$ cat src/rtl/shift_rotate_unit.sv
// Iterative shift/rotate engine: SHR, SHRA, SHL, ROR, ROL on WIDTH-bit operands,
// up to STEP bit positions per clock, with a start/busy/done handshake.
module shift_rotate_unit #(
    parameter int unsigned WIDTH = 32,
    parameter int unsigned STEP = 1,
    localparam int unsigned SHAMT_W = $clog2(WIDTH)
) (
    input  logic               i_clk,
    input  logic               i_clear,
    input  logic               i_start,
    input  logic [2:0]         i_op,
    input  logic [WIDTH-1:0]   i_a,
    input  logic [SHAMT_W-1:0] i_shamt,
    output logic [WIDTH-1:0]   o_result,
    output logic               o_cout,
    output logic               o_busy,
    output logic               o_done,
    output logic               o_bad_op
);

    localparam int unsigned KW = SHAMT_W + 1;
    localparam logic [2:0] OP_SHR  = 3'd0;
    localparam logic [2:0] OP_SHRA = 3'd1;
    localparam logic [2:0] OP_SHL  = 3'd2;
    localparam logic [2:0] OP_ROR  = 3'd3;
    localparam logic [2:0] OP_ROL  = 3'd4;

    typedef enum logic [1:0] {
        S_IDLE = 2'd0,
        S_RUN  = 2'd1,
        S_DONE = 2'd2
    } state_t;

    state_t             r_state;
    state_t             w_state_nxt;
    logic [WIDTH-1:0]   r_result;
    logic [WIDTH-1:0]   w_result_nxt;
    logic [WIDTH-1:0]   w_step_res;
    logic [2:0]         r_op;
    logic [2:0]         w_op_nxt;
    logic [SHAMT_W-1:0] r_remain;
    logic [SHAMT_W-1:0] w_remain_nxt;
    logic [SHAMT_W-1:0] w_k;
    logic [SHAMT_W-1:0] w_k_m1;
    logic [SHAMT_W-1:0] w_k_neg;
    logic               r_cout;
    logic               w_cout_nxt;
    logic               w_step_cout;
    logic               r_busy;
    logic               w_busy_nxt;
    logic               r_done;
    logic               w_done_nxt;
    logic               r_bad_op;
    logic               w_bad_nxt;
    logic               w_op_legal;
    logic               w_accept;
    logic               w_last;

    assign w_op_legal = (i_op <= OP_ROL);
    assign w_accept   = i_start && (r_state != S_RUN);

    // Positions handled this cycle: k = min(STEP, remaining)
    always_comb begin
        w_k = r_remain;
        if ({1'b0, r_remain} > KW'(STEP)) begin
            w_k = SHAMT_W'(STEP);
        end
    end

    // WIDTH is a power of two, so -k modulo WIDTH equals WIDTH-k for k >= 1
    assign w_k_m1  = w_k - SHAMT_W'(1);
    assign w_k_neg = SHAMT_W'(0) - w_k;
    assign w_last  = (r_remain == w_k);

    // One k-position step of the latched operation
    always_comb begin
        w_step_res  = r_result;
        w_step_cout = 1'b0;
        case (r_op)
            OP_SHR: begin
                w_step_res  = r_result >> w_k;
                w_step_cout = r_result[w_k_m1];
            end
            OP_SHRA: begin
                w_step_res  = $unsigned($signed(r_result) >>> w_k);
                w_step_cout = r_result[w_k_m1];
            end
            OP_SHL: begin
                w_step_res  = r_result << w_k;
                w_step_cout = r_result[w_k_neg];
            end
            OP_ROR: begin
                w_step_res  = (r_result >> w_k) | (r_result << w_k_neg);
                w_step_cout = r_result[w_k_m1];
            end
            OP_ROL: begin
                w_step_res  = (r_result << w_k) | (r_result >> w_k_neg);
                w_step_cout = r_result[w_k_neg];
            end
            default: begin
                w_step_res  = r_result;
                w_step_cout = 1'b0;
            end
        endcase
    end

    always_ff @(posedge i_clk or negedge i_clear) begin
        if (!i_clear) begin
            r_state <= S_IDLE;
        end else begin
            r_state <= w_state_nxt;
        end
    end

    always_comb begin
        w_state_nxt = r_state;
        case (r_state)
            S_IDLE, S_DONE: begin
                if (i_start) begin
                    w_state_nxt = ((i_shamt != '0) && w_op_legal) ? S_RUN : S_DONE;
                end else begin
                    w_state_nxt = S_IDLE;
                end
            end
            S_RUN: begin
                if (w_last) begin
                    w_state_nxt = S_DONE;
                end
            end
            default: w_state_nxt = S_IDLE;
        endcase
    end

    // Next values for the registered datapath and status outputs
    always_comb begin
        w_result_nxt = r_result;
        w_cout_nxt   = r_cout;
        w_remain_nxt = r_remain;
        w_op_nxt     = r_op;
        w_bad_nxt    = r_bad_op;
        w_busy_nxt   = (w_state_nxt == S_RUN);
        w_done_nxt   = (w_state_nxt == S_DONE);
        if (w_accept) begin
            w_result_nxt = i_a;
            w_cout_nxt   = 1'b0;
            w_remain_nxt = i_shamt;
            w_op_nxt     = i_op;
            w_bad_nxt    = !w_op_legal;
        end else if (r_state == S_RUN) begin
            w_result_nxt = w_step_res;
            w_cout_nxt   = w_step_cout;
            w_remain_nxt = r_remain - w_k;
        end
    end

    always_ff @(posedge i_clk or negedge i_clear) begin
        if (!i_clear) begin
            r_result <= '0;
            r_cout   <= 1'b0;
            r_remain <= '0;
            r_op     <= 3'd0;
            r_bad_op <= 1'b0;
            r_busy   <= 1'b0;
            r_done   <= 1'b0;
        end else begin
            r_result <= w_result_nxt;
            r_cout   <= w_cout_nxt;
            r_remain <= w_remain_nxt;
            r_op     <= w_op_nxt;
            r_bad_op <= w_bad_nxt;
            r_busy   <= w_busy_nxt;
            r_done   <= w_done_nxt;
        end
    end

    assign o_result = r_result;
    assign o_cout   = r_cout;
    assign o_busy   = r_busy;
    assign o_done   = r_done;
    assign o_bad_op = r_bad_op;

endmodule

$ cat config.mk
export PLATFORM = asap7
export DESIGN_NAME = shift_rotate_unit
export DESIGN_NICKNAME = d
export VERILOG_FILES = /design/src/rtl/shift_rotate_unit.sv
export SDC_FILE = /design/constraint.sdc
export NUM_CORES = 1
export LEC_CHECK = 0
export ABC_CLOCK_PERIOD_IN_PS = 280
export BUFFER_PORTS_ARGS = -buffer_cell BUFx2_ASAP7_75t_R
export CORE_UTILIZATION = 50
export CORNER = BC
export DETAILED_ROUTE_END_ITERATION = 8
export PLACE_DENSITY_LB_ADDON = 0.2
export SLEW_MARGIN = 20
export SYNTH_ARGS = -nofsm -noshare
export SYNTH_HDL_FRONTEND = slang
export SYNTH_SLANG_ARGS = --single-unit
$ cat constraint.sdc
# times in ps, capacitances in fF
create_clock -name i_clk -period 280 [get_ports i_clk]
set_clock_uncertainty 15 [all_clocks]
set_input_delay 56 -clock i_clk [delete_from_list [all_inputs] [get_ports i_clk]]
set_output_delay 56 -clock i_clk [all_outputs]
set_load 5 [all_outputs]
==> results.md, run 1 <==
- Final Cycle Share: between 80% and 90%
- Top delay family on crit path: simple AND/OR/NAND/NOR gates
- Worst R2R Setup Slack: 42 ps
- GRT Total Usage: 9.425%
- Die Ht: 11.15 um
- Synth Register Bits: 44
- Max VDD drop: ~8.7 mV
- Hold buffer count at CTS: 0
- DRT iter0 DRCs: approximately 110
- Post-synthesis compound-gate area fraction: roughly 34%
- I/O Pins: between 70 and 80
- Critical path type: reg2reg
- Overall power: between 1.5 and 2 mW
- Vias in the first global route: between 3000 and 4000
- Worst-Skew Late Latency: between 40 and 50 ps
- Final Setup Violations: 0
- Unrepaired setup endpoints after global routing: no
- TritonCTS clock tree: done
- Worst-path clk slew: roughly 34 ps
- Die ar.: 124.3 um^2
- Storage element area: approximately 17 um^2
- Worst EP required: between 200 and 300 ps
- Most common cell after layout, fill and taps aside: BUFx2
- Worst-Margin Slew: approximately 140 ps
- CTS buffer count: 5
- Area grow syn2layout: 20.69%
- H-tree levels: 2
- Final setup margin: 41.96 ps
- Critical Path AT: around 250 ps
- Setup tns final: 0 ps
- Synth warn: 1
- Leak: around 20 nW
- Status: finished clean
- Area of the multi-input gates: between 20 and 25 um^2
- Crit path time final: roughly 240 ps
- Ant diodes: 0
- Worst path max stage delay: ~64 ps
- Sequential area share after synthesis: roughly two fifths
- Vias post-DR: 3398
- Syn avg cell area: around 0.15 um^2
- Worst min path class: in2reg
- Starting density of the core: between 50% and 60%
- Residual DRC: 0
- Root buffer cell: BUFx2
- CP max stage cell: DFFASRHQNx1
- Power density over cell area: 38120 nW/um^2
- Hold Slack: 9.618 ps
- Area of the mapped netlist: between 40 and 50 um^2
- Setup bufs post-CTS: 0
- Post-Route WL: ~960 um
- Maxcap violations: 0
- Synth cell types: 35
- FMAX: ~4200 MHz
- Die X: 11.15 um
- Pin count of the biggest net entering global routing: 45
- Hpwl dp: around 670 um
- Final Wtd Congestion: around 0.53
- Synth Instances: around 290
- Sinks on Clock Net: between 40 and 50
- Ratio of cells with drive above 1 in the final layout: roughly a third
- Main combinational cell family by area after synthesis: compound AO/OA/AOI/OAI gates
- Core area: a little over 80 um^2
- Synth area leader: DFFASRHQNx1
- CP endpoint kind: register
- PostCTS Resize Cnt: 0
- Crit Reg-Reg Startpoint: r_remain[1]
- CP startpoint: r_remain[1]
- Fill count: approximately 470
- DR pass1 iterations: 6
- Clock Tree Buf Depth: 2
- Post-synthesis simple-gate area fraction: about 15%
- Dpl ws: 50.46 ps
- Post-synthesis adder-cell area fraction: 0%
- CP bufs+invs: 1
- Hold Crit Start: i_shamt[4]
- Via-per-instance ratio: roughly 7.3
- Port Buffer Count: 78
- NumNets Final: around 440
- Most frequent cells in the layout: BUFx2 (83), INVx1 (44), DFFASRHQNx1 (44), TIEHIx1 (44), AND3x1 (35)
- First-pass GRT wire length: around 1.5 mm
- Grt total ovfl: 0
- Share of the synthesized area in the top cell type: between 30% and 40%
- Final hold viol count: 0
- Setup crit start kind: register
- Antenna-violating nets left: 0
- WL per Instance: about 2.1 um
- Relative slew margins: ~56%
- XOR/XNOR share of the synthesized area: less than 1%
- Max FO, Critical Path: 18
- Synth top area cells: DFFASRHQNx1 (40%), AO221x1 (11%), AOI211x1 (10%), AND3x1 (7.3%), INVx1 (4.6%)
- # rows: 33
- CP cell instances: AND5x2 > OR4x1 > BUFx3 > AOI211x1 > AO221x1
- Final Max Slew Viols: 0
==> worst paths after layout <==
path,depth (start not counted),endpoint
hold / removal,2,r_remain[4]
setup reg to reg,5,o_result[15]
min in group asynchronous,1,o_result[26]
hold reg to reg,2,o_bad_op
setup / recovery,5,o_result[15]
max in group asynchronous,1,r_remain[1]
==> flip-flops by register name, summed over array words and instances (netlist names) <==
register  flops
o_done        1
o_cout        1
o_bad_op      1
r_state       1
r_op          3
o_result     32
r_remain      5
==> synthesized netlist by cell type (all sizes together) <==
cell type	instances
INV	46
DFFASRHQN	44
AND3	35
AO221	31
BUF	25
AOI211	24
AO21	14
OA21	10
AND2	7
NAND2	6
OAI21	6
NOR2	5
OA211	4
AND4	3
AO222	3
AO32	3
AOI21	3
OR2	3
AND5	2
NOR3	2
OA31	2
OR4	2
AO22	1
AO31	1
AOI221	1
OR3	1
OR5	1
TIEHI	1
XOR2	1
==> metrics by stage <==
step                      std cells  area (um^2)  util (%)
after floorplan                 330        43.74         -
after global placement          457        49.88     61.71
after detailed placement        457        49.88     61.71
after CTS                       465        50.52     62.50
after global routing            465        50.52     62.50
final                           465        50.52     62.50
==> final cells by class <==
cell class	instances	area share [%]
multi-input combinational	171	41.41
timing repair buffer	86	12.64
inverter	46	4.040
tap	66	3.810
clock buffer	5	0.7215
clock inverter	3	0.5483
sequential	44	33.02
tie	44	3.810
==> kinds of logic after synthesis <==
group | Yosys count
flip-flops | 44
other | 1
buffers and inverters | 71
AO/OA/AOI/OAI | 103
XOR/XNOR | 1
AND/OR/NAND/NOR | 67
==> report_power, final <==
| group | internal, mW | switching [mW] |
|---|---|---|
| registers | 0.421 | 0.126 |
| clock network | 0.0329 | 0.0887 |
| logic | 0.514 | 0.743 |
==> routing by layer <==
layer | vias up | GRT usage (%) | wire, um
M1 | 1237 | - | -
M7 | - | 0 | 0
M5 | 0 | 2.815 | 41
M4 | 47 | 3.298 | 113
M3 | 249 | 18.99 | 469
M6 | 0 | 0 | 0
M2 | 1865 | 20.91 | 329
Power figures use the tool's default switching activity.
==> run 2: changes to the inputs <==
--- a/config.mk
+++ b/config.mk
@@ -7,7 +7,7 @@
 export LEC_CHECK = 0
 export ABC_CLOCK_PERIOD_IN_PS = 280
 export BUFFER_PORTS_ARGS = -buffer_cell BUFx2_ASAP7_75t_R
-export CORE_UTILIZATION = 50
+export CORE_UTILIZATION = 25
 export CORNER = BC
 export DETAILED_ROUTE_END_ITERATION = 8
 export PLACE_DENSITY_LB_ADDON = 0.2
==> run 2 against run 1 <==
Against the previous run:
- register-to-register slack lost 2 ps
- total power grew 3.0%
- sequential cell count is the same
- via count grew 1.6%
- combinational power is essentially flat
- non-clock buffer count grew 1
- routed wire length grew 19%
==> results.md, run 2 (synthesis gave the netlist of run 1 again) <==
- Post-Route WL: 1.137 mm (was 955 um)
- Most frequent cells in the layout: BUFx2 (80), INVx1 (44), DFFASRHQNx1 (44), TIEHIx1 (44), AND3x1 (35) (was BUFx2 (83), INVx1 (44), DFFASRHQNx1 (44), TIEHIx1 (44), AND3x1 (35))
- Final Wtd Congestion: 0.5728 (was 0.5315)
- Logic pwr share: 65.3% (about the same)
- Pin count of the biggest net entering global routing: 45 (unchanged)
- PostCTS Resize Cnt: 0 (unchanged)
- Sinks on Clock Net: 44 (unchanged)
- Vias post-DR: 3453 (was 3398)
- Residual DRC: 0 (unchanged)
- DR pass1 iterations: 4 (was 6)
- Vias in the first global route: 3201 (was 3225)
- Die Ht: 14.94 um (was 11.15 um)
- CP cell instances: AND5x2 > OR4x1 > BUFx6f > AOI211x1 > AO221x1 (was AND5x2 > OR4x1 > BUFx3 > AOI211x1 > AO221x1)
- Die ar.: 223.2 um^2 (was 124.3 um^2)
- Switching Fraction: 48.55% (was 49.76%)
- Root buffer cell: BUFx4 (was BUFx2)
- Hold buffer count at CTS: 0 (unchanged)
- Port Buffer Count: 78 (unchanged)
- Setup bufs post-CTS: 0 (unchanged)
- Crit path time final: 240.4 ps (was 238.0 ps)
- Hpwl dp: 805.9 um (was 674.7 um)
- FMAX: 4160 MHz (was 4201 MHz)
- Maxcap violations: 0 (unchanged)
- Hold Crit Start: i_shamt[4] (unchanged)
- Setup tns final: 0 ps (unchanged)
- Ratio of cells with drive above 1 in the final layout: 32.25% (was 32.08%)
- CP endpoint kind: register (unchanged)
- Dpl cell area: 50.96 um^2 (was 49.88 um^2)
- Reg power frac: 27.3% (was 28.4%)
- Clk network pwr share: 7.4% (was 6.3%)
- Worst-path clk slew: 19 ps (was 34 ps)
- Max reg flops: 32 (unchanged)
- Setup crit start kind: register (unchanged)
- Core area: 163.8 um^2 (was 80.83 um^2)
- Antenna-violating nets left: 0 (unchanged)
- Grt total ovfl: 0 (unchanged)
- DRT iter0 DRCs: 141 (was 108)
- Worst Hold Depth: 2 (unchanged)
- WL per Instance: 2.302 um (was 2.054 um)
- Most common cell after layout, fill and taps aside: BUFx2 (unchanged)
- Fin area: 51.79 um^2 (was 50.52 um^2)
- Final Max Slew Viols: 0 (unchanged)
- Area grow syn2layout: 23.72% (was 20.69%)
- Worst path max stage delay: 54 ps (was 64 ps)
- Starting density of the core: 25.56% (was 51.79%)
- Worst EP required: 296 ps (was 295 ps)
- Die X: 14.94 um (was 11.15 um)
- Max VDD drop: 7.044 mV (was 8.710 mV)
- Status: finished clean (unchanged)
- Internal power: 1.020 mW (was 0.9675 mW)
- Max FO, Critical Path: 14 (was 18)
- CTS buffer count: 5 (unchanged)
- Reg2reg end: o_result[27] (was o_result[15])
- R2R depth: 5 (unchanged)
- GRT Total Usage: 6.099% (was 9.425%)
- Worst min path class: in2reg (unchanged)
- Ant diodes: 0 (unchanged)
- Final Setup Violations: 0 (unchanged)
- H-tree levels: 2 (unchanged)
- Critical Path AT: 256 ps (was 253 ps)
- First-pass GRT wire length: 1.729 mm (was 1.512 mm)
- Worst-Margin Slew: 150.0 ps (was 140.1 ps)
- NumNets Final: 442 (was 441)
- Hold EP: r_remain[4] (unchanged)
- Crit Reg-Reg Startpoint: r_remain[3] (was r_remain[1])
- Power density over cell area: 38300 nW/um^2 (was 38120 nW/um^2)
- Via-per-instance ratio: 6.990 (was 7.308)
- Final Cycle Share: 85.85% (was 85.02%)
- Critical path type: reg2reg (unchanged)
- CP startpoint: r_remain[3] (was r_remain[1])
- Relative slew margins: 53.13% (was 56.23%)
- P_sw: 0.9629 mW (was 0.9583 mW)
- Worst-Skew Late Latency: 44 ps (was 43 ps)
- Leak: 20.84 nW (was 20.26 nW)
- Clock Tree Buf Depth: 2 (unchanged)
- TritonCTS clock tree: done (unchanged)
- Final hold viol count: 0 (unchanged)
- Worst R2R Setup Slack: 40 ps (was 42 ps)
- Unrepaired setup endpoints after global routing: no (unchanged)
- CP max stage cell: DFFASRHQNx1 (unchanged)
- I/O Pins: 79 (unchanged)
- # rows: 47 (was 33)
run 2: cell types whose count changed in the layout (fill, tap and decap cells not counted), sizes merged:
cell | previous run | this run
INV | 49 | 46
BUF | 91 | 95
run 2: power by group through the flow:
| stage | clock network (mW) | registers, mW | logic [mW] |
|---|---|---|---|
| after floorplan | 0 | 0.522 | 1.10 |
| after global placement | 0 | 0.548 | 1.29 |
| after detailed placement | 0 | 0.550 | 1.30 |
| after CTS | 0.150 | 0.542 | 1.30 |
| after global routing | 0.157 | 0.550 | 1.35 |
| final | 0.147 | 0.542 | 1.29 |
run 2: per-stage QoR:
step | utilization, % | instances | hold WS (ps) | total power, mW | worst slack, ps
6_report | 31.62 | 494 | 11.19 | 1.983 | 39.61
5_1_grt | 31.62 | 494 | 8.964 | 2.058 | 35.93
4_1_cts | 31.62 | 494 | 10.29 | 1.994 | 42.56
3_5_place_dp | 31.11 | 486 | 33.27 | 1.846 | 46.49
3_3_place_gp | 31.11 | 486 | 33.22 | 1.842 | 49.50
2_1_floorplan | - | 330 | 24.10 | 1.626 | 77.85
run 2: worst max-delay path: cells and delay by family, from the launching register on:
kind	cells	cell delay [ps]
and+or+nand+nor	2	92
DFF	1	54
AOI/OAI and AO/OA	2	31
buffers and inverters	1	27
run 2: layout make-up:
cell class	instances	area, um^2
fillers	824	112.0
multi-input cells	171	20.92
flip-flops and latches	44	16.68
repair buffers	87	6.648
well taps	94	2.741
inverters	46	2.041
tie cells	44	1.925
clock buffers	8	0.8311
run 2: layer usage:
metal  track usage (%)  vias up  routed length, um
M4               1.632       53                 83
M7                   0        -                  0
M6                   0        0                  0
M2               13.47     1966                443
M3               12.22      195                556
M1                   -     1239                  -
M5               2.392        0                 54
run 2: worst max-delay path by stage:
stage                               to  slack, ps  cells past startpoint
after floorplan           o_result[19]         78                      5
after global placement    o_result[19]         49                      5
after detailed placement  o_result[24]         46                      5
after CTS                 o_result[19]         43                      5
after global routing      o_result[28]         36                      5
final                     o_result[27]         40                      5
==> run 3: changes to the inputs <==
--- a/config.mk
+++ b/config.mk
@@ -7,7 +7,7 @@
 export LEC_CHECK = 0
 export ABC_CLOCK_PERIOD_IN_PS = 280
 export BUFFER_PORTS_ARGS = -buffer_cell BUFx2_ASAP7_75t_R
-export CORE_UTILIZATION = 25
+export CORE_UTILIZATION = 55
 export CORNER = BC
 export DETAILED_ROUTE_END_ITERATION = 8
 export PLACE_DENSITY_LB_ADDON = 0.2
==> run 3 against run 2 <==
Against the previous run:
- first-iteration DRC count increased by 11%
- sequential share of layout area increased by 0.69 points
- sequential cell count unchanged
- global-route usage increased by 4.1 points
- clock power decreased by 7%
- cell area decreased by 2.1%
- final cell count decreased by 6.1%
- via count decreased by 2.1%
- largest cell class unchanged
==> results.md, run 3 (synthesis gave the netlist of run 1 again) <==
- Status: finished clean (unchanged)
- Root buffer cell: BUFx2 (was BUFx4)
- Die ar.: 115.0 um^2 (was 223.2 um^2)
- Starting density of the core: 55.73% (was 25.56%)
- Setup bufs post-CTS: 0 (unchanged)
- Unrepaired setup endpoints after global routing: no (unchanged)
- Antenna-violating nets left: 0 (unchanged)
- Die Ht: 10.72 um (was 14.94 um)
- Final Wtd Congestion: 0.5405 (was 0.5728)
- Vias post-DR: 3381 (was 3453)
- Sinks on Clock Net: 44 (unchanged)
- CP endpoint kind: register (unchanged)
- GRT Total Usage: 10.19% (was 6.099%)
- Crit path time final: 236.5 ps (was 240.4 ps)
- Max reg flops: 32 (unchanged)
- Final Cycle Share: 84.46% (was 85.85%)
- Worst EP required: 293 ps (was 296 ps)
- Relative slew margins: 54.92% (was 53.13%)
- Final hold viol count: 0 (unchanged)
- Worst-Skew Late Latency: 41 ps (was 44 ps)
- Max VDD drop: 8.599 mV (was 7.044 mV)
- Final Max Slew Viols: 0 (unchanged)
- Grt total ovfl: 0 (unchanged)
- CP max stage cell: DFFASRHQNx1 (unchanged)
- Critical path type: reg2reg (unchanged)
- Ratio of cells with drive above 1 in the final layout: 32.25% (unchanged)
- Hold Slack: 12.26 ps (was 11.19 ps)
- Dpl ws: 52.00 ps (was 46.49 ps)
- Residual DRC: 0 (unchanged)
- Worst-path clk slew: 31 ps (was 19 ps)
- Worst min path class: in2reg (unchanged)
- Non-filler cells in the finished layout: 464 (was 494)
- Worst-Margin Slew: 144.3 ps (was 150.0 ps)
- WL per Instance: 2.006 um (was 2.302 um)
- Final setup margin: 43.52 ps (was 39.61 ps)
- # rows: 32 (was 47)
- Finished Core Util: 67.49% (was 31.62%)
- First-pass GRT wire length: 1.501 mm (was 1.729 mm)
- Pin count of the biggest net entering global routing: 45 (unchanged)
- Leak: 20.52 nW (was 20.84 nW)
- DR pass1 iterations: 4 (unchanged)
- Power density over cell area: 38280 nW/um^2 (was 38300 nW/um^2)
- Post-Route WL: 931 um (was 1.137 mm)
- DRT iter0 DRCs: 156 (was 141)
- Clock Tree Buf Depth: 2 (unchanged)
- Hold buffer count at CTS: 0 (unchanged)
- TritonCTS clock tree: done (unchanged)
- CTS buffer count: 5 (unchanged)
- Setup crit start kind: register (unchanged)
- NumNets Final: 442 (unchanged)
- Critical Path AT: 249 ps (was 256 ps)
- Final Setup Violations: 0 (unchanged)
- Area grow syn2layout: 21.11% (was 23.72%)
- Via-per-instance ratio: 7.287 (was 6.990)
- Die X: 10.72 um (was 14.94 um)
- Max FO, Critical Path: 18 (was 14)
- CP cell instances: AND5x2 > OR4x1 > BUFx3 > AOI211x1 > AO221x1 (was AND5x2 > OR4x1 > BUFx6f > AOI211x1 > AO221x1)
- Worst path max stage delay: 62 ps (was 54 ps)
- H-tree levels: 2 (unchanged)
- Inst Count DP: 456 (was 486)
- Vias in the first global route: 3222 (was 3201)
- I/O Pins: 79 (unchanged)
- Hpwl dp: 679.1 um (was 805.9 um)
- Setup tns final: 0 ps (unchanged)
- Maxcap violations: 0 (unchanged)
- FMAX: 4229 MHz (was 4160 MHz)
- Port Buffer Count: 78 (unchanged)
- PostCTS Resize Cnt: 0 (unchanged)
- Core area: 75.12 um^2 (was 163.8 um^2)
- Ant diodes: 0 (unchanged)
- Most common cell after layout, fill and taps aside: BUFx2 (unchanged)
- Most frequent cells in the layout: BUFx2 (83), INVx1 (44), DFFASRHQNx1 (44), TIEHIx1 (44), AND3x1 (35) (was BUFx2 (80), INVx1 (44), DFFASRHQNx1 (44), TIEHIx1 (44), AND3x1 (35))
-- run 3: cell count changes in the layout (fill, tap and decap cells not counted), sizes merged --
cell,previous run,this run
BUF,95,94
INV,46,47
-- run 3: final timing paths --
kind | start | to | slack (ps) | cells past startpoint
worst max-delay path | r_remain[1] | o_result[10] | 44 | 5
worst min-delay path | i_a[20] | o_result[20] | 12 | 2
worst max register to register | r_remain[1] | o_result[10] | 44 | 5
worst min register to register | o_bad_op | o_bad_op | 34 | 2
max in group asynchronous | i_clear | r_state[0] | 196 | 1
min in group asynchronous | i_clear | o_result[26] | 22 | 1
-- run 3: through the flow --
| step | power, mW | cell area, um^2 |
|---|---|---|
| after global placement | 1.797 | 49.91 |
| after CTS | 1.943 | 50.69 |
| after floorplan | 1.626 | 43.74 |
| final | 1.941 | 50.69 |
| after detailed placement | 1.807 | 49.91 |
| after global routing | 2.007 | 50.69 |
-- run 3: final cells by class --
cell class / instances / area (um^2)
sequential: 44 / 16.68
clock inverter: 1 / 0.07290
tap: 64 / 1.866
inverter: 46 / 2.041
multi-input combinational: 171 / 20.92
tie: 44 / 1.925
timing repair buffer: 87 / 6.474
fill: 443 / 24.42
clock buffer: 7 / 0.7144
-- run 3: power by group --
group / internal, mW / total [mW] / switching (mW)
registers: 0.421 / 0.541 / 0.120
logic: 0.518 / 1.26 / 0.746
clock network: 0.0585 / 0.136 / 0.0779
-- run 3: critical path: cells and delay by family, from the launching register on --
family                 cells  cell delay [ps]
AO/OA/AOI/OAI              2               35
AND/OR/NAND/NOR            2               75
buffers and inverters      1               30
flip-flops                 1               62
-- run 3: metal layers --
metal  routed length (um)  vias to the layer above  global-route usage [%]
M1                      -                     1239                       -
M2                    299                     1837                   21.36
M3                    465                      245                   21.53
M4                    111                       60                   3.318
M5                     54                        0                   3.601
M6                      0                        0                       0
M7                      0                        -                       0
